File: config.mk
export PLATFORM = asap7
export DESIGN_NAME = storage_req_bridge_flat
export DESIGN_NICKNAME = d
export VERILOG_FILES = /design/src/rtl/storage_req_bridge_if.sv /design/src/rtl/storage_req_bridge.sv /design/src/flat_wrapper.sv
export SDC_FILE = /design/constraint.sdc
export NUM_CORES = 1
export LEC_CHECK = 0
export ABC_AREA = 1
export BUFFER_PORTS_ARGS = -buffer_cell BUFx2_ASAP7_75t_R
export CAP_MARGIN = 20
export CORE_MARGIN = 2
export CORE_UTILIZATION = 50
export CORNER = TC
export CTS_BUF_LIST = BUFx8_ASAP7_75t_R BUFx16f_ASAP7_75t_R
export DETAILED_ROUTE_END_ITERATION = 10
export PLACE_DENSITY = 0.73
export REMOVE_ABC_BUFFERS = 1
export SYNTH_ARGS = -nofsm -noshare
export SYNTH_HDL_FRONTEND = slang
export SYNTH_SLANG_ARGS = --single-unit
File: constraint.sdc
# times in ps, capacitances in fF
create_clock -name clk -period 795 [get_ports clk]
set_clock_uncertainty 15 [all_clocks]
set_input_delay 39.75 -clock clk [delete_from_list [all_inputs] [get_ports clk]]
set_output_delay 39.75 -clock clk [all_outputs]
set_load 0.5 [all_outputs]
File: src/rtl/storage_req_bridge_if.sv
// Bundles the core-side req/gnt/rvalid bus and the storage-controller access bus.
// The bridge connects through the slave modport; whoever drives the core and controller sides uses master.
interface storage_req_bridge_if #(
    parameter int MEM_W = 32
);
    // Core side
    logic               mem_req;
    logic               mem_gnt;
    logic               mem_we;
    logic [MEM_W/8-1:0] mem_be;
    logic [31:0]        mem_addr;
    logic [MEM_W-1:0]   mem_wdata;
    logic               mem_rvalid;
    logic [MEM_W-1:0]   mem_rdata;
    logic               mem_err;

    // Storage controller side
    logic               sc_memory_access;
    logic               sc_memory_is_writing;
    logic [31:0]        sc_addr;
    logic [MEM_W-1:0]   sc_d_in;
    logic [MEM_W/8-1:0] sc_mem_be;
    logic [MEM_W-1:0]   sc_d_out;
    logic               sc_out_valid;

    modport slave (
        input  mem_req, mem_we, mem_be, mem_addr, mem_wdata,
        output mem_gnt, mem_rvalid, mem_rdata, mem_err,
        output sc_memory_access, sc_memory_is_writing, sc_addr, sc_d_in, sc_mem_be,
        input  sc_d_out, sc_out_valid
    );

    modport master (
        output mem_req, mem_we, mem_be, mem_addr, mem_wdata,
        input  mem_gnt, mem_rvalid, mem_rdata, mem_err,
        input  sc_memory_access, sc_memory_is_writing, sc_addr, sc_d_in, sc_mem_be,
        output sc_d_out, sc_out_valid
    );
endinterface

File: src/rtl/storage_req_bridge.sv
// Converts the core's pipelined req/gnt/rvalid bus into the storage controller's level-held access protocol.
// Optional watchdog on controller accesses: define STORAGE_REQ_BRIDGE_TIMEOUT_EN.
module storage_req_bridge #(
    parameter int          MEM_W          = 32,
    parameter int          FIFO_DEPTH     = 2,
    parameter logic [31:0] SRAM_LIMIT     = 32'h0000_0FFF,
    parameter int          TIMEOUT_CYCLES = 1024
) (
    input  logic                clk,
    input  logic                rst,
    storage_req_bridge_if.slave bus,
    output logic [1:0]          dbg_state
);
    // Handshake: a request transfers on a cycle where mem_req && mem_gnt; mem_gnt
    // depends only on mem_req and queue occupancy. Each transferred request gets
    // exactly one mem_rvalid pulse, in transfer order; mem_rdata/mem_err are
    // meaningful only while mem_rvalid is high. On the controller side,
    // sc_memory_access stays high with stable fields until sc_out_valid is seen.

    localparam int BE_W  = MEM_W / 8;
    localparam int PTR_W = $clog2(FIFO_DEPTH);

    typedef struct packed {
        logic             we;
        logic [BE_W-1:0]  be;
        logic [31:0]      addr;
        logic [MEM_W-1:0] wdata;
    } req_t;

    typedef enum logic [1:0] {
        IDLE     = 2'd0,
        ISSUE    = 2'd1,
        GAP      = 2'd2,
        ERR_RESP = 2'd3
    } state_e;

    // Request queue
    req_t             fifo_mem_q [FIFO_DEPTH];
    req_t             fifo_mem_d [FIFO_DEPTH];
    logic [PTR_W-1:0] wr_ptr_q, wr_ptr_d;
    logic [PTR_W-1:0] rd_ptr_q, rd_ptr_d;
    logic [PTR_W:0]   count_q, count_d;
    logic             fifo_full;
    logic             fifo_empty;
    logic             push;
    logic             pop;
    req_t             push_entry;
    req_t             head;
    logic             head_illegal;

    // Control and response registers
    state_e           state_q, state_d;
    logic             access_q, access_d;
    logic             writing_q, writing_d;
    logic [31:0]      addr_q, addr_d;
    logic [MEM_W-1:0] d_in_q, d_in_d;
    logic [BE_W-1:0]  be_q, be_d;
    logic             rvalid_q, rvalid_d;
    logic [MEM_W-1:0] rdata_q, rdata_d;
    logic             err_q, err_d;

`ifdef STORAGE_REQ_BRIDGE_TIMEOUT_EN
    localparam int           TO_W    = $clog2(TIMEOUT_CYCLES) + 1;
    localparam logic [TO_W-1:0] TO_LAST = TO_W'(TIMEOUT_CYCLES - 1);
    logic [TO_W-1:0] to_cnt_q, to_cnt_d;
`endif

    assign fifo_full    = (count_q == (PTR_W + 1)'(FIFO_DEPTH));
    assign fifo_empty   = (count_q == '0);
    assign bus.mem_gnt  = bus.mem_req & ~fifo_full;
    assign push         = bus.mem_req & ~fifo_full;
    assign head         = fifo_mem_q[rd_ptr_q];

    // Misaligned, or a write into the read-only flash window
    assign head_illegal = (head.addr[1:0] != 2'b00) ||
                          (head.we && (head.addr >= SRAM_LIMIT));

    always_comb begin
        push_entry.we    = bus.mem_we;
        push_entry.be    = bus.mem_be;
        push_entry.addr  = bus.mem_addr;
        push_entry.wdata = bus.mem_wdata;
    end

    always_comb begin
        fifo_mem_d = fifo_mem_q;
        wr_ptr_d   = wr_ptr_q;
        rd_ptr_d   = rd_ptr_q;
        count_d    = count_q;
        if (push) begin
            fifo_mem_d[wr_ptr_q] = push_entry;
            wr_ptr_d             = wr_ptr_q + PTR_W'(1);
        end
        if (pop) begin
            rd_ptr_d = rd_ptr_q + PTR_W'(1);
        end
        case ({push, pop})
            2'b10:   count_d = count_q + (PTR_W + 1)'(1);
            2'b01:   count_d = count_q - (PTR_W + 1)'(1);
            default: count_d = count_q;
        endcase
    end

    always_comb begin
        state_d   = state_q;
        pop       = 1'b0;
        access_d  = access_q;
        writing_d = writing_q;
        addr_d    = addr_q;
        d_in_d    = d_in_q;
        be_d      = be_q;
        rvalid_d  = 1'b0;
        rdata_d   = '0;
        err_d     = 1'b0;
`ifdef STORAGE_REQ_BRIDGE_TIMEOUT_EN
        to_cnt_d  = '0;
`endif
        case (state_q)
            IDLE: begin
                if (!fifo_empty) begin
                    pop = 1'b1;
                    if (head_illegal) begin
                        state_d = ERR_RESP;
                    end else begin
                        access_d  = 1'b1;
                        writing_d = head.we;
                        addr_d    = head.addr;
                        d_in_d    = head.wdata;
                        be_d      = head.be;
                        state_d   = ISSUE;
                    end
                end
            end
            ISSUE: begin
                if (bus.sc_out_valid) begin
                    rvalid_d  = 1'b1;
                    rdata_d   = writing_q ? '0 : bus.sc_d_out;
                    access_d  = 1'b0;
                    writing_d = 1'b0;
                    addr_d    = '0;
                    d_in_d    = '0;
                    be_d      = '0;
                    state_d   = GAP;
                end
`ifdef STORAGE_REQ_BRIDGE_TIMEOUT_EN
                else if (to_cnt_q == TO_LAST) begin
                    rvalid_d  = 1'b1;
                    err_d     = 1'b1;
                    rdata_d   = MEM_W'(32'hDEAD_BEEF);
                    access_d  = 1'b0;
                    writing_d = 1'b0;
                    addr_d    = '0;
                    d_in_d    = '0;
                    be_d      = '0;
                    state_d   = GAP;
                end else begin
                    to_cnt_d = to_cnt_q + TO_W'(1);
                end
`else
                // Without the watchdog the controller is waited on indefinitely.
`endif
            end
            // One cycle with access low lets the controller fall back to its default state
            GAP: begin
                state_d = IDLE;
            end
            ERR_RESP: begin
                rvalid_d = 1'b1;
                err_d    = 1'b1;
                state_d  = IDLE;
            end
            default: begin
                state_d = IDLE;
            end
        endcase
    end

    always_ff @(posedge clk) begin
        fifo_mem_q <= fifo_mem_d;
    end

    always_ff @(posedge clk) begin
        if (rst) begin
            wr_ptr_q  <= '0;
            rd_ptr_q  <= '0;
            count_q   <= '0;
            state_q   <= IDLE;
            access_q  <= 1'b0;
            writing_q <= 1'b0;
            addr_q    <= '0;
            d_in_q    <= '0;
            be_q      <= '0;
            rvalid_q  <= 1'b0;
            rdata_q   <= '0;
            err_q     <= 1'b0;
        end else begin
            wr_ptr_q  <= wr_ptr_d;
            rd_ptr_q  <= rd_ptr_d;
            count_q   <= count_d;
            state_q   <= state_d;
            access_q  <= access_d;
            writing_q <= writing_d;
            addr_q    <= addr_d;
            d_in_q    <= d_in_d;
            be_q      <= be_d;
            rvalid_q  <= rvalid_d;
            rdata_q   <= rdata_d;
            err_q     <= err_d;
        end
    end

`ifdef STORAGE_REQ_BRIDGE_TIMEOUT_EN
    always_ff @(posedge clk) begin
        if (rst) begin
            to_cnt_q <= '0;
        end else begin
            to_cnt_q <= to_cnt_d;
        end
    end
`endif

    assign bus.sc_memory_access     = access_q;
    assign bus.sc_memory_is_writing = writing_q;
    assign bus.sc_addr              = addr_q;
    assign bus.sc_d_in              = d_in_q;
    assign bus.sc_mem_be            = be_q;
    assign bus.mem_rvalid           = rvalid_q;
    assign bus.mem_rdata            = rdata_q;
    assign bus.mem_err              = err_q;
    assign dbg_state                = state_q;
endmodule

File: src/flat_wrapper.sv
// flat-port wrapper written by rule: the top's interface ports become plain ports
module storage_req_bridge_flat 
#(
    parameter int          MEM_W          = 32,
    parameter int          FIFO_DEPTH     = 2,
    parameter logic [31:0] SRAM_LIMIT     = 32'h0000_0FFF,
    parameter int          TIMEOUT_CYCLES = 1024
)
  (clk, rst, dbg_state, bus_mem_req, bus_mem_we, bus_mem_be, bus_mem_addr, bus_mem_wdata, bus_mem_gnt, bus_mem_rvalid, bus_mem_rdata, bus_mem_err, bus_sc_memory_access, bus_sc_memory_is_writing, bus_sc_addr, bus_sc_d_in, bus_sc_mem_be, bus_sc_d_out, bus_sc_out_valid);
  storage_req_bridge_if #(.MEM_W(MEM_W)) bus_i ();
  input  logic clk;
  input  logic rst;
  output logic [1:0] dbg_state;
  input wire logic [$bits(bus_i.mem_req)-1:0] bus_mem_req;
  input wire logic [$bits(bus_i.mem_we)-1:0] bus_mem_we;
  input wire logic [$bits(bus_i.mem_be)-1:0] bus_mem_be;
  input wire logic [$bits(bus_i.mem_addr)-1:0] bus_mem_addr;
  input wire logic [$bits(bus_i.mem_wdata)-1:0] bus_mem_wdata;
  output wire logic [$bits(bus_i.mem_gnt)-1:0] bus_mem_gnt;
  output wire logic [$bits(bus_i.mem_rvalid)-1:0] bus_mem_rvalid;
  output wire logic [$bits(bus_i.mem_rdata)-1:0] bus_mem_rdata;
  output wire logic [$bits(bus_i.mem_err)-1:0] bus_mem_err;
  output wire logic [$bits(bus_i.sc_memory_access)-1:0] bus_sc_memory_access;
  output wire logic [$bits(bus_i.sc_memory_is_writing)-1:0] bus_sc_memory_is_writing;
  output wire logic [$bits(bus_i.sc_addr)-1:0] bus_sc_addr;
  output wire logic [$bits(bus_i.sc_d_in)-1:0] bus_sc_d_in;
  output wire logic [$bits(bus_i.sc_mem_be)-1:0] bus_sc_mem_be;
  input wire logic [$bits(bus_i.sc_d_out)-1:0] bus_sc_d_out;
  input wire logic [$bits(bus_i.sc_out_valid)-1:0] bus_sc_out_valid;
  assign bus_i.mem_req = bus_mem_req;
  assign bus_i.mem_we = bus_mem_we;
  assign bus_i.mem_be = bus_mem_be;
  assign bus_i.mem_addr = bus_mem_addr;
  assign bus_i.mem_wdata = bus_mem_wdata;
  assign bus_mem_gnt = bus_i.mem_gnt;
  assign bus_mem_rvalid = bus_i.mem_rvalid;
  assign bus_mem_rdata = bus_i.mem_rdata;
  assign bus_mem_err = bus_i.mem_err;
  assign bus_sc_memory_access = bus_i.sc_memory_access;
  assign bus_sc_memory_is_writing = bus_i.sc_memory_is_writing;
  assign bus_sc_addr = bus_i.sc_addr;
  assign bus_sc_d_in = bus_i.sc_d_in;
  assign bus_sc_mem_be = bus_i.sc_mem_be;
  assign bus_i.sc_d_out = bus_sc_d_out;
  assign bus_i.sc_out_valid = bus_sc_out_valid;
  storage_req_bridge #(.MEM_W(MEM_W), .FIFO_DEPTH(FIFO_DEPTH), .SRAM_LIMIT(SRAM_LIMIT), .TIMEOUT_CYCLES(TIMEOUT_CYCLES)) u_core (.clk(clk), .rst(rst), .bus(bus_i), .dbg_state(dbg_state));
endmodule
File: asap7_excerpts/config.mk
# Excerpt of asap7/config.mk
# A value set with ?= is a default, which the design's own settings replace.
export DONT_USE_CELLS          = *x1p*_ASAP7* *xp*_ASAP7*
export DONT_USE_CELLS          += SDF* ICG*
export MIN_ROUTING_LAYER       ?= M2
export MIN_CLK_ROUTING_LAYER   ?= M4
export MAX_ROUTING_LAYER       ?= M7
File: asap7_excerpts/tech.lef
# Excerpt of asap7/lef/asap7_tech_1x_201209.lef
LAYER M2
  TYPE ROUTING ;
  DIRECTION HORIZONTAL ;
  WIDTH 0.018 ;
  PITCH 0.045 0.036 ;
END M2
LAYER M3
  TYPE ROUTING ;
  DIRECTION VERTICAL ;
  PITCH 0.036 ;
  WIDTH 0.018 ;
END M3
LAYER M4
  TYPE ROUTING ;
  DIRECTION HORIZONTAL ;
  PITCH 0.048 ;
  WIDTH 0.024 ;
END M4
LAYER M5
  TYPE ROUTING ;
  DIRECTION VERTICAL ;
  PITCH 0.048 ;
  WIDTH 0.024 ;
END M5
LAYER M6
  TYPE ROUTING ;
  DIRECTION HORIZONTAL ;
  PITCH 0.064 ;
  WIDTH 0.032 ;
END M6
LAYER M7
  TYPE ROUTING ;
  DIRECTION VERTICAL ;
  PITCH 0.064 ;
  WIDTH 0.032 ;
  TYPE ROUTING ;
  DIRECTION VERTICAL ;
END M7
# Excerpt of asap7/lef/asap7sc7p5t_28_R_1x_220121a.lef
SITE asap7sc7p5t
  CLASS CORE ;
  SIZE 0.054 BY 0.270 ;
END asap7sc7p5t
File: asap7_excerpts/setRC.tcl
# Excerpt of asap7/setRC.tcl
# kohm/um and fF/um, for estimates until the routed wires are extracted.
set_layer_rc -layer M2 -resistance 4.62311E-02 -capacitance 1.84542E-01
set_layer_rc -layer M3 -resistance 3.63251E-02 -capacitance 1.53955E-01
set_layer_rc -layer M4 -resistance 2.03083E-02 -capacitance 1.89434E-01
set_layer_rc -layer M5 -resistance 1.93005E-02 -capacitance 1.71593E-01
set_layer_rc -layer M6 -resistance 1.18619E-02 -capacitance 1.76146E-01
set_layer_rc -layer M7 -resistance 1.25311E-02 -capacitance 1.47030E-01
set_wire_rc -signal -resistance 3.23151E-02 -capacitance 1.73323E-01
set_wire_rc -clock -resistance 5.13971E-02 -capacitance 1.44549E-01
File: asap7_excerpts/cells.lib
/* Parts of the Liberty data used for synthesis and timing (excerpt, values as in the source). It
   holds, for a selection of cell families, the type with the most instances after synthesis (run
   1). It also covers part of the worst setup path after synthesis (run 1). Some of that path's arcs
   have their delay table, with only the index points near the path's slews and loads. All files
   have the units and conditions of the first. Other cells, attributes and tables are omitted. */
/* asap7/lib/NLDM/asap7sc7p5t_AO_RVT_TT_nldm_211120.lib.gz */
library (asap7sc7p5t_AO_RVT_TT_nldm_211120) {
  delay_model : table_lookup;
  capacitive_load_unit (1,ff);
  leakage_power_unit : "1pW";
  time_unit : "1ps";
  voltage_unit : "1V";
  nom_temperature : 25;
  nom_voltage : 0.7;
  operating_conditions (PVT_0P7V_25C) {
    process : 1;
    temperature : 25;
    voltage : 0.7;
  }
  lu_table_template (delay_template_7x7_x1) {
    variable_1 : input_net_transition;
    variable_2 : total_output_net_capacitance;
  }
  cell (AO21x1_ASAP7_75t_R) {
    area : 0.08748;
    leakage_power () {
      value : 121.333;
    }
    pin (Y) {
      direction : output;
      function : "(A1 * A2) + (B)";
    }
    pin (A1) {
      direction : input;
      capacitance : 0.556025;
      rise_capacitance : 0.556025;
      fall_capacitance : 0.547479;
    }
    pin (A2) {
      direction : input;
      capacitance : 0.57002;
      rise_capacitance : 0.57002;
      fall_capacitance : 0.56961;
    }
    pin (B) {
      direction : input;
      capacitance : 0.570737;
      rise_capacitance : 0.56451;
      fall_capacitance : 0.570737;
    }
  }
  cell (AOI21x1_ASAP7_75t_R) {
    area : 0.11664;
    pin (Y) {
      direction : output;
      function : "(!A1 * !B) + (!A2 * !B)";
      timing () {
        related_pin : "A2";
        timing_sense : negative_unate;
        timing_type : combinational;
        cell_rise (delay_template_7x7_x1) {
          index_1 ("5, 10, 20");
          index_2 ("5.76, 11.52");
          values ( \
            "29.846, 52.1161", \
            "31.2791, 53.5571", \
            "33.9947, 56.2696" \
          );
        }
      }
    }
    pin (A1) {
      direction : input;
      capacitance : 1.11252;
      rise_capacitance : 1.09883;
      fall_capacitance : 1.11252;
    }
    pin (A2) {
      direction : input;
      capacitance : 0.963289;
      rise_capacitance : 0.963289;
      fall_capacitance : 0.962465;
    }
    pin (B) {
      direction : input;
      capacitance : 1.13437;
      rise_capacitance : 1.13437;
      fall_capacitance : 1.1324;
    }
  }
}
/* asap7/lib/NLDM/asap7sc7p5t_INVBUF_RVT_TT_nldm_220122.lib.gz */
library (asap7sc7p5t_INVBUF_RVT_TT_nldm_211120) {
  lu_table_template (delay_template_7x7_x1) {
    variable_1 : input_net_transition;
    variable_2 : total_output_net_capacitance;
  }
  cell (BUFx6f_ASAP7_75t_R) {
    area : 0.1458;
    pin (Y) {
      direction : output;
      function : "A";
      timing () {
        related_pin : "A";
        timing_sense : positive_unate;
        timing_type : combinational;
        cell_fall (delay_template_7x7_x1) {
          index_1 ("10, 20, 40");
          index_2 ("5.76, 11.52");
          values ( \
            "19.9362, 23.7036", \
            "23.4789, 27.2467", \
            "29.6023, 33.501" \
          );
        }
      }
    }
    pin (A) {
      direction : input;
      capacitance : 1.20287;
      rise_capacitance : 1.20169;
      fall_capacitance : 1.20287;
    }
  }
  cell (INVx1_ASAP7_75t_R) {
    area : 0.04374;
    leakage_power () {
      value : 51.1588;
    }
    pin (Y) {
      direction : output;
      function : "!A";
    }
    pin (A) {
      direction : input;
      capacitance : 0.619928;
      rise_capacitance : 0.619928;
      fall_capacitance : 0.619647;
    }
  }
}
/* asap7/lib/NLDM/asap7sc7p5t_OA_RVT_TT_nldm_211120.lib.gz */
library (asap7sc7p5t_OA_RVT_TT_nldm_211120) {
  lu_table_template (delay_template_7x7_x1) {
    variable_1 : input_net_transition;
    variable_2 : total_output_net_capacitance;
  }
  cell (OAI21x1_ASAP7_75t_R) {
    area : 0.11664;
    pin (Y) {
      direction : output;
      function : "(!A1 * !A2) + (!B)";
      timing () {
        related_pin : "A2";
        timing_sense : negative_unate;
        timing_type : combinational;
        cell_fall (delay_template_7x7_x1) {
          index_1 ("10, 20, 40");
          index_2 ("0.72, 1.44, 2.88");
          values ( \
            "9.15038, 11.2579, 15.4091", \
            "11.1191, 13.4981, 17.8524", \
            "14.0621, 16.9359, 21.9755" \
          );
        }
      }
    }
    pin (A1) {
      direction : input;
      capacitance : 1.1124;
      rise_capacitance : 1.1124;
      fall_capacitance : 1.09705;
    }
    pin (A2) {
      direction : input;
      capacitance : 0.952497;
      rise_capacitance : 0.952497;
      fall_capacitance : 0.952422;
    }
    pin (B) {
      direction : input;
      capacitance : 1.25069;
      rise_capacitance : 1.24855;
      fall_capacitance : 1.25069;
    }
  }
}
/* asap7/lib/NLDM/asap7sc7p5t_SEQ_RVT_TT_nldm_220123.lib */
library (asap7sc7p5t_SEQ_RVT_TT_nldm_220123) {
  cell (DFFHQNx1_ASAP7_75t_R) {
    area : 0.2916;
    leakage_power () {
      value : 229.737;
    }
    pin (QN) {
      direction : output;
      function : "IQN";
    }
    pin (CLK) {
      direction : input;
      capacitance : 0.474736;
      rise_capacitance : 0.474467;
      fall_capacitance : 0.474736;
    }
    pin (D) {
      direction : input;
      capacitance : 0.558822;
      rise_capacitance : 0.558822;
      fall_capacitance : 0.555706;
    }
    ff (IQN,IQNN) {
      clocked_on : "CLK";
      next_state : "!D";
    }
  }
}
/* asap7/lib/NLDM/asap7sc7p5t_SIMPLE_RVT_TT_nldm_211120.lib.gz */
library (asap7sc7p5t_SIMPLE_RVT_TT_nldm_211120) {
  lu_table_template (delay_template_7x7_x1) {
    variable_1 : input_net_transition;
    variable_2 : total_output_net_capacitance;
  }
  cell (NAND2x1_ASAP7_75t_R) {
    area : 0.08748;
    pin (Y) {
      direction : output;
      function : "(!A) + (!B)";
      timing () {
        related_pin : "A";
        timing_sense : negative_unate;
        timing_type : combinational;
        cell_fall (delay_template_7x7_x1) {
          index_1 ("20, 40");
          index_2 ("0.72, 1.44, 2.88");
          values ( \
            "10.6367, 13.1409, 17.5877", \
            "13.2224, 16.3091, 21.5071" \
          );
        }
      }
    }
    pin (A) {
      direction : input;
      capacitance : 0.990183;
      rise_capacitance : 0.990183;
      fall_capacitance : 0.953971;
    }
    pin (B) {
      direction : input;
      capacitance : 0.990331;
      rise_capacitance : 0.988843;
      fall_capacitance : 0.990331;
    }
  }
  cell (NOR2x1_ASAP7_75t_R) {
    area : 0.08748;
    leakage_power () {
      value : 82.0628;
    }
    pin (Y) {
      direction : output;
      function : "(!A * !B)";
    }
    pin (A) {
      direction : input;
      capacitance : 1.00136;
      rise_capacitance : 0.963743;
      fall_capacitance : 1.00136;
    }
    pin (B) {
      direction : input;
      capacitance : 1.01718;
      rise_capacitance : 1.01718;
      fall_capacitance : 1.01471;
    }
  }
}
; ---- Cells and area after synthesis (run 1), for the excerpt's cell types
[synth_cells_by_type]
columns = cell_type, n, total_area_um2
row1 = DFFHQNx1, 248, 72.317
row2 = INVx1, 175, 7.654
row3 = NOR2x1, 168, 14.697
row4 = AO21x1, 143, 12.510
row5 = NAND2x1, 94, 8.223
row6 = OAI21x1, 79, 9.215
row7 = AOI21x1, 71, 8.281
row8 = BUFx6f, 13, 1.895
row9 = other types (21), 266, 31.303
row10 = total, 1257, 166.095

; ---- Cell delays on the worst setup path before layout (run 1)
; OpenSTA, ideal clock, no wires.
[synth_launch]
path_kind = reg2reg
launch_clock_arrival_ps = 0.0
[synth_arcs]
columns = cell_type, arc, edges, in_slew_ps, output_load_fF, cell_delay_ps
row1 = DFFHQNx1, CLK->QN, rise->fall, 0.0, 2.34, 54.1
row2 = BUFx12f, A->Y, fall->fall, 31.2, 13.17, 27.9
row3 = BUFx6f, A->Y, fall->fall, 13.9, 9.43, 23.7
row4 = NAND2x1, A->Y, fall->rise, 15.4, 2.20, 20.1
row5 = NAND2x1, A->Y, rise->fall, 27.0, 1.96, 15.9
row6 = NAND2x1, A->Y, fall->rise, 19.9, 0.96, 16.7
row7 = NOR2x1, A->Y, rise->fall, 17.6, 1.15, 14.5
row8 = NAND3x1, C->Y, fall->rise, 15.1, 0.95, 18.8
row9 = OAI21x1, A2->Y, rise->fall, 21.9, 0.96, 12.2
row10 = AOI21x1, A2->Y, fall->rise, 13.5, 9.43, 46.4
row11 = BUFx6f, A->Y, rise->rise, 86.8, 8.12, 36.7
row12 = OA211x2, A1->Y, rise->rise, 18.4, 0.56, 27.5
[synth_capture]
arrival_ps = 314.7
t_required_ps = 759.8
slack_ps = 445.1

==> impl_metrics.ini, run 1 <==
[critical_path]
crit_arrival_ps = 589
worst_ep_required_time_ps = 852
cp_cell_sequence = AND2x4 > INVx1 > NOR2x1 > INVx1 > AND2x2 > INVx2 > BUFx3 > NAND3x1 > AOI21x1
crit_top_cell = INVx1
r2r-end = u_core.bus.sc_d_in[21]
critical_path_class = flip-flop to flip-flop
r2r_setup_slack_ps = 263
start_kind = flip-flop
worst-r2r-cell-count = 9
slowest_stage = INVx2
crit_fanout = 30
endpoint_kind = flip-flop
critPathMaxStageDelay_ps = 117
reg2reg_from = u_core.dbg_state[0]

[routing]
drt_iter0_drc = 195
drt-pass1-iter-count = 4
num_vias = 12400
ant_nets = 0
avgViaCountPerCell = 6.38
drc = 0
routed_wl_mm = 3.78
wl_per_cell_um = 1.94

[timing]
slew_viol_final = 78
hold_viol_final = 0
finalSetupViolations = 0
worst_slew_pin_slew_ps = 476
fin_tns_setup_ps = 0
period_needed_ps = 532
finalCritPeriodShare = 0.669
worst_hold_slack_ps = 3.85
rsz0062_at_grt = no
max_freq_mhz = 1880
slew_headroom = -0.486

[final_layout]
final_nets = 1900
drive_gt1_frac = 0.410
n_antenna_cell = 0
fillers = 1554
areaGrowthSynthToFinish_pct = 27.3

[cts]
clk_latency_ps = 83
clk_pin_slew_ps = 15
clockRootBuffer = BUFx8
numCtsBuffers = 30
clock_sinks = 248
h-tree-depth = 1
clockBufferDepth = 3
tritoncts = done
ctsResizeCount = 0

[logic_synthesis]
synth_simple_gate_area_frac = 0.236
synth_top_area_frac = 0.435
synth_cells = 1257
yosysTopAreaCell = DFFHQNx1
synth_compound_area_frac = 0.226
ys_types = 29
yosysSeqAreaShare = 0.435
synth_area_leaders = DFFHQNx1 44%, NOR2x1 8.8%, AO21x1 7.5%
synth_most_common_cell = DFFHQNx1
synth_comb_area_leader = simple AND/OR/NAND/NOR gates
synth-xor-area-share = 0
synth_fa_ha_area_frac = 0
synth_flop_cell = DFFHQNx1
synth.ff_latch_count = 248
synth_warnings = 1
synthesis.area_sq_um = 166
synth-async-reset-ratio = 0
synth_common_cells = 248 x DFFHQNx1, 175 x INVx1, 168 x NOR2x1
synth.avg_cell_area_sq_um = 0.132

[run_status]
failed_checks = slew limit
status = finished, violations left

[floorplanning]
start_util = 0.514
die_x_um = 22.2
dieArea_sq_um = 494
rows = 66
io_pins = 212
fp.dieH_um = 22.2
core_area_sq_um = 323

[worst_hold_path]
whs_endpoint = u_core.count_q[0]
hp-start = bus_mem_req
whs_path_depth = 5
hold_class = input pin to flip-flop

[global_route]
grt_overflow = 0
grt_pass1_vias = 11600
grt_pass1_wl_mm = 5.84
grt_max_degree = 140
grt_usage = 0.0894

[power_and_ir_drop]
vdd_drop_max_mv = 1.94
power_leakage_nw = 181
pwr_density_cell_mw_per_mm2 = 5150

[place]
place_congestion = 0.536
port_buffers = 211
dpl.hpwl_mm = 2.24

[job]
maxCapViolCount = 0
[where the power goes]
group	internal, mW	total, mW	switching [mW]
combinational	0.147	0.330	0.183
clock	0.144	0.273	0.129
sequential	0.449	0.487	0.0381
[routing by layer]
layer | vias to the layer above | track usage | routed length, um
M7 | - | 0 | 0
M6 | 0 | 0 | 0
M5 | 2 | 0.0177 | 123
M4 | 118 | 0.0319 | 409
M3 | 636 | 0.184 | 1790
M2 | 6581 | 0.200 | 1450
M1 | 5084 | - | -
[cell type report]
cell class                      count  area, sq um  share of cell area
Clock buffer                       33         5.77              0.0273
Clock inverter                     18        0.860             0.00407
Inverter                          176         7.83              0.0370
Multi-Input combinational cell    742         76.8               0.363
Sequential cell                   248         72.3               0.342
Tap cell                          132         3.85              0.0182
Timing Repair Buffer              597         44.1               0.208
[state kept, by name, summed over array words and instances (netlist names)]
name	count
u_core.dbg_state	2
u_core.bus.mem_err	1
u_core.bus.sc_memory_is_writing	1
u_core.wr_ptr_q	1
u_core.bus.sc_d_in	32
u_core.bus.sc_addr	32
u_core.bus.sc_mem_be	4
u_core.fifo_mem_q	138
u_core.bus.mem_rdata	32
u_core.count_q	2
u_core.rd_ptr_q	1
u_core.bus.mem_rvalid	1
u_core.bus.sc_memory_access	1
[cells by family (layout without fill, tap and decap cells)]
kind of cell | Yosys count | after routing
DFF | 248 | 248
AOI/OAI and AO/OA | 356 | 356
buffers and inverters | 267 | 824
and+or+nand+nor | 386 | 386
[worst max-delay path, delay by kind of cell (launching register included)]
family | cells | cell delay [ps]
flip-flops | 1 | 62
buffers and inverters | 4 | 228
AND/OR/NAND/NOR | 4 | 180
AO/OA/AOI/OAI | 1 | 14
[per-stage QoR]
step                setup slack, ps  cell area (sq um)  utilization  cells  power [mW]
finish                          263                212        0.654   1946        1.09
global route                    243                212        0.654   1946        1.13
CTS                             262                207        0.641   1887        1.08
detailed placement              265                177        0.549   1519       0.784
global placement                267                177        0.549   1519       0.781
floorplan                      -245                157            -   1166       0.738
[worst max path at each step]
stage               slack (ps)                endpoint  cells past startpoint                 from
finish                     263  u_core.bus.sc_d_in[21]                      9  u_core.dbg_state[0]
global route               243   u_core.bus.sc_addr[5]                     11      u_core.rd_ptr_q
CTS                        262   u_core.bus.sc_d_in[5]                     11      u_core.rd_ptr_q
detailed placement         265   u_core.bus.sc_addr[0]                     10      u_core.rd_ptr_q
global placement           267   u_core.bus.sc_addr[1]                     10      u_core.rd_ptr_q
floorplan                 -245   u_core.bus.sc_addr[0]                      9      u_core.rd_ptr_q
[cell usage in the layout (no fill, tap or decap), drive strengths merged]
cell,netlist,layout
BUF,91,630
DFFHQN,248,248
INV,176,194
NOR2,169,169
AO21,143,143
NAND2,98,98
OAI21,79,79
AOI21,71,71
NAND3,68,68
OA211,50,50
AND2,45,45
OA21,7,7
AOI22,5,5
AND3,3,3
AND4,1,1
OR2,1,1
NOR3,1,1
AOI221,1,1
[repair_timing]
action	in CTS	in global routing
setup buffers	0	0
endpoints found under the hold margin	188	46
setup endpoints to repair	0	0
hold buffers	317	59
Power figures use the tool's default switching activity.
==> inputs of run 2 (changes only) <==
clock period = 535 ps   (was 795 ps; I/O delays follow)
==> run 2 against run 1 <==
Compared with the run above: the run still ends with slew limit unresolved; setup slack worse by 190 ps; routed wire length grew 4.7%; maximum frequency grew 16%; critical path type unchanged; die area stayed put; critical path depth increased by 3; sequential share of layout area fell by 1.1 points; register-to-register slack worse by 190 ps.
==> impl_metrics.ini, run 2 (synthesis results as in run 1) <==
[run_status]
status = finished, violations left
failed_checks = slew limit

[place]
port_buffers = 211
dpl.hpwl_mm = 2.27
place_congestion = 0.544

[critical_path]
start_kind = flip-flop
crit_arrival_ps = 505
worst_ep_required_time_ps = 583
crit_fanout = 32
slowest_stage = DFFHQNx3
endpoint_kind = flip-flop
crit_buf_inv = 3
crit_family = buffers and inverters
critical_path_class = flip-flop to flip-flop
cp_cell_sequence = BUFx6f > NAND2x1 > OAI21x1 > AND2x2 > NAND2x2 > NOR2x2 > INVx1 > OAI21x1 > AOI21x1 > BUFx3 > OAI21x1 > AOI21x1
cp.depth = 12
crit_top_cell = OAI21x1
worst-r2r-cell-count = 12
critPathMaxStageDelay_ps = 108

[timing]
period_needed_ps = 457
worst_slew_pin_slew_ps = 411
finalSetupViolations = 0
worst_hold_slack_ps = 1.88
slew_viol_final = 119
slew_headroom = -0.286
rsz0062_at_grt = no
max_freq_mhz = 2190
finalCritPeriodShare = 0.855
hold_viol_final = 0
fin_tns_setup_ps = 0

[routing]
avgViaCountPerCell = 6.38
drc = 0
ant_nets = 0
drt-pass1-iter-count = 4
num_vias = 12900
routed_wl_mm = 3.95
wl_per_cell_um = 1.95
drt_iter0_drc = 258

[power_and_ir_drop]
pwr_density_cell_mw_per_mm2 = 7580
vdd_drop_max_mv = 2.29
power_leakage_nw = 188

[final_layout]
final_nets = 1983
multi_input_area_sq_um = 76.8
regArea_sq_um = 72.3
layout_common_cells = 664 x BUFx2, 247 x DFFHQNx1, 186 x INVx1
fillers = 1574
regMostFlops = u_core.fifo_mem_q
areaGrowthSynthToFinish_pct = 31.4
n_antenna_cell = 0
layout_commonest_cell = BUFx2
largest_register_ffs = 138
drive_gt1_frac = 0.438

[cts]
clockBufferDepth = 3
ctsResizeCount = 0
clockRootBuffer = BUFx8
numCtsBuffers = 30
postCtsSetupBuffers = 0
cts_hold_buf = 317
clk_pin_slew_ps = 16
clock_sinks = 248
h-tree-depth = 1
clk_latency_ps = 84
tritoncts = done

[job]
maxCapViolCount = 0

[floorplanning]
start_util = 0.514
die_x_um = 22.2
io_pins = 212
dieArea_sq_um = 494
fp.dieH_um = 22.2
core_area_sq_um = 323
rows = 66

[worst_hold_path]
hold_class = input pin to flip-flop
whs_path_depth = 6

[global_route]
grt_pass1_vias = 11300
grt_pass1_wl_mm = 5.82
grt_usage = 0.0895
grt_overflow = 0
grt_max_degree = 140
-- run 2: power by group --
group          leakage, nW  total (mW)  switching [mW]  internal (mW)
clock network         9.13       0.425           0.192          0.232
registers             56.0       0.719          0.0519          0.667
logic                  123       0.510           0.280          0.229
total                  188        1.65           0.525           1.13
-- run 2: worst paths after layout --
check,slack [ps],end,start
min,2,u_core.wr_ptr_q,bus_mem_req
min reg2reg,49,u_core.bus.sc_addr[17],u_core.bus.sc_addr[17]
max reg2reg,78,u_core.bus.sc_addr[6],u_core.rd_ptr_q
max,78,u_core.bus.sc_addr[6],u_core.rd_ptr_q
-- run 2: worst min-delay path: stages --
cell and delay (ps):
BUFx2 15, BUFx2 18, INVx1 7, AO21x1 18, AO21x1 20, NOR2x1 9
-- run 2: metal layers --
| metal | track usage | up-vias | wire, um |
|---|---|---|---|
| M7 | 0 | - | 0 |
| M6 | 0 | 0 | 0 |
| M5 | 0.0209 | 0 | 151 |
| M4 | 0.0303 | 140 | 433 |
| M3 | 0.183 | 703 | 1890 |
| M2 | 0.201 | 6854 | 1480 |
| M1 | - | 5252 | - |
-- run 2: metrics by stage --
step | setup slack (ps) | utilization | std cells | power [mW] | instance area (sq um)
2_1_floorplan | -505 | - | 1166 | 1.10 | 157
3_3_place_gp | 97.4 | 0.551 | 1524 | 1.16 | 178
3_5_place_dp | 93.7 | 0.551 | 1524 | 1.17 | 178
4_1_cts | 86.2 | 0.644 | 1894 | 1.63 | 208
5_1_grt | 67.8 | 0.675 | 2031 | 1.71 | 218
6_report | 77.8 | 0.675 | 2031 | 1.65 | 218
-- run 2: final cells by class --
cell class                 count  area share
clock buffer                  36      0.0289
clock inverter                17     0.00367
inverter                     176      0.0359
multi-input combinational    742       0.352
timing repair buffer         680       0.231
sequential                   248       0.332
tap                          132      0.0176
==> inputs of run 3 (changes only) <==
CAP_MARGIN = not set   (was 20)
CORE_MARGIN = not set   (was 2)
PLACE_DENSITY = not set   (was 0.73)
PLACE_DENSITY_LB_ADDON = 0.05   (was not set)
==> run 3 against run 2 <==
Compared with the run above: the flow now finishes without violations; combinational power down 0.8%; non-clock buffer count down 1; count of clock-buffer cells in the layout down 2; register-to-register slack worse by 9.8 ps; global-route usage up 0.88 points; die area down 17%; routed wire length down 13%; total power down 1.4%; setup slack worse by 9.8 ps; via count down 5.0%; first-iteration DRC count up 7.4%; clock power down 4%; critical path type unchanged; critical endpoint is now u_core.bus.sc_d_in[18]; largest power group unchanged.
==> impl_metrics.ini, run 3 (synthesis results as in run 1) <==
[final_layout]
largest_register_ffs = 138
final_nets = 1982
drive_gt1_frac = 0.437
regMostFlops = u_core.fifo_mem_q
stdcell_count = 2023
layout_commonest_cell = BUFx2
finish.utilization = 0.661
n_antenna_cell = 0
areaGrowthSynthToFinish_pct = 31.1
design_area_sq_um = 218
layout_common_cells = 660 x BUFx2, 247 x DFFHQNx1, 182 x INVx1

[global_route]
grt_overflow = 0
grt_max_degree = 139
grt_usage = 0.0983
grt_pass1_vias = 11400
grt_pass1_wl_mm = 5.35

[routing]
avgViaCountPerCell = 6.08
drt_iter0_drc = 277
ant_nets = 0
routed_wl_mm = 3.44
drt-pass1-iter-count = 4
wl_per_cell_um = 1.70
drc = 0
num_vias = 12300

[timing]
max_freq_mhz = 2140
rsz0062_at_grt = no
fin_ws_ps = 68.0
worst_slew_pin_slew_ps = 271
slew_headroom = 0.153
fin_tns_setup_ps = 0
slew_viol_final = 0
finalSetupViolations = 0
hold_viol_final = 0
finalCritPeriodShare = 0.873
period_needed_ps = 467

[floorplanning]
fp.dieH_um = 20.2
start_util = 0.505
dieArea_sq_um = 409
die_x_um = 20.2
rows = 67
io_pins = 212
core_area_sq_um = 329

[cts]
tritoncts = done
ctsResizeCount = 0
clk_latency_ps = 84
clockRootBuffer = BUFx8
clockBufferDepth = 3
clock_sinks = 248
h-tree-depth = 1
clk_pin_slew_ps = 15
numCtsBuffers = 30

[critical_path]
endpoint_kind = flip-flop
start_kind = flip-flop
crit_start = u_core.rd_ptr_q
reg2reg_from = u_core.rd_ptr_q
crit_arrival_ps = 514
worst_ep_required_time_ps = 582
crit_fanout = 57
critical_path_class = flip-flop to flip-flop

[worst_hold_path]
hp-start = bus_mem_wdata[15]
hold_class = input pin to flip-flop

[run_status]
status = finished clean

[place]
place_congestion = 0.528
placedCellCount = 1529
port_buffers = 211
placed_area_sq_um = 178
dpl_worst_slack_ps = 81.6
dpl.hpwl_mm = 2.01

[power_and_ir_drop]
power_leakage_nw = 188
vdd_drop_max_mv = 2.51
pwr_density_cell_mw_per_mm2 = 7490

[job]
maxCapViolCount = 0
-- run 3: cell count changes in the layout (fill, tap and decap cells not counted), sizes merged --
cell | previous run | this run
BUF | 716 | 713
INV | 193 | 186
-- run 3: timing repair --
item,CTS,global route
endpoints found under the hold margin,189,104
setup buffers,0,0
hold buffers,315,135
-- run 3: final timing paths --
check	endpoint	slack [ps]	cells after the start
min reg2reg	u_core.bus.sc_addr[22]	48	3
max reg2reg	u_core.bus.sc_d_in[18]	68	12
max	u_core.bus.sc_d_in[18]	68	12
min	u_core.fifo_mem_q[15]	2	5
-- run 3: metrics by stage --
step | total power [mW] | hold WS, ps
5_1_grt | 1.68 | -0.661
3_3_place_gp | 1.17 | 35.6
4_1_cts | 1.61 | -50.7
3_5_place_dp | 1.17 | 35.7
2_1_floorplan | 1.10 | 6.46
6_report | 1.63 | 2.40
-- run 3: power breakdown --
group | leakage (nW) | internal (mW) | total (mW) | switching (mW)
sequential | 56.0 | 0.667 | 0.717 | 0.0503
clock | 8.50 | 0.218 | 0.407 | 0.188
combinational | 123 | 0.228 | 0.506 | 0.278
total | 188 | 1.11 | 1.63 | 0.516
-- run 3: layout make-up --
class	count	area, sq um
fill	1740	111
multi-input combinational	742	76.8
sequential	248	72.3
timing repair buffer	679	50.4
inverter	176	7.83
clock buffer	34	5.95
tap	134	3.91
clock inverter	10	0.510
-- run 3: per-layer routing --
metal	share of wire	vias to the layer above	wire, um	GRT usage
M7	0	-	0	0
M6	0	0	0	0
M5	0.041	0	140	0.0259
M4	0.063	157	217	0.0221
M3	0.49	460	1690	0.205
M2	0.40	6447	1390	0.224
M1	-	5241	-	-
-- run 3: critical path: stages (launching register included) --
cell and delay, ps:
DFFHQNx3 91, BUFx6f 51, NAND2x1 33, OAI21x1 19, AND2x2 28, NAND2x2 14, NOR2x2 13, INVx1 12
OAI21x1 10, AOI21x1 41, BUFx6f 54, OAI21x1 22, AOI21x1 15
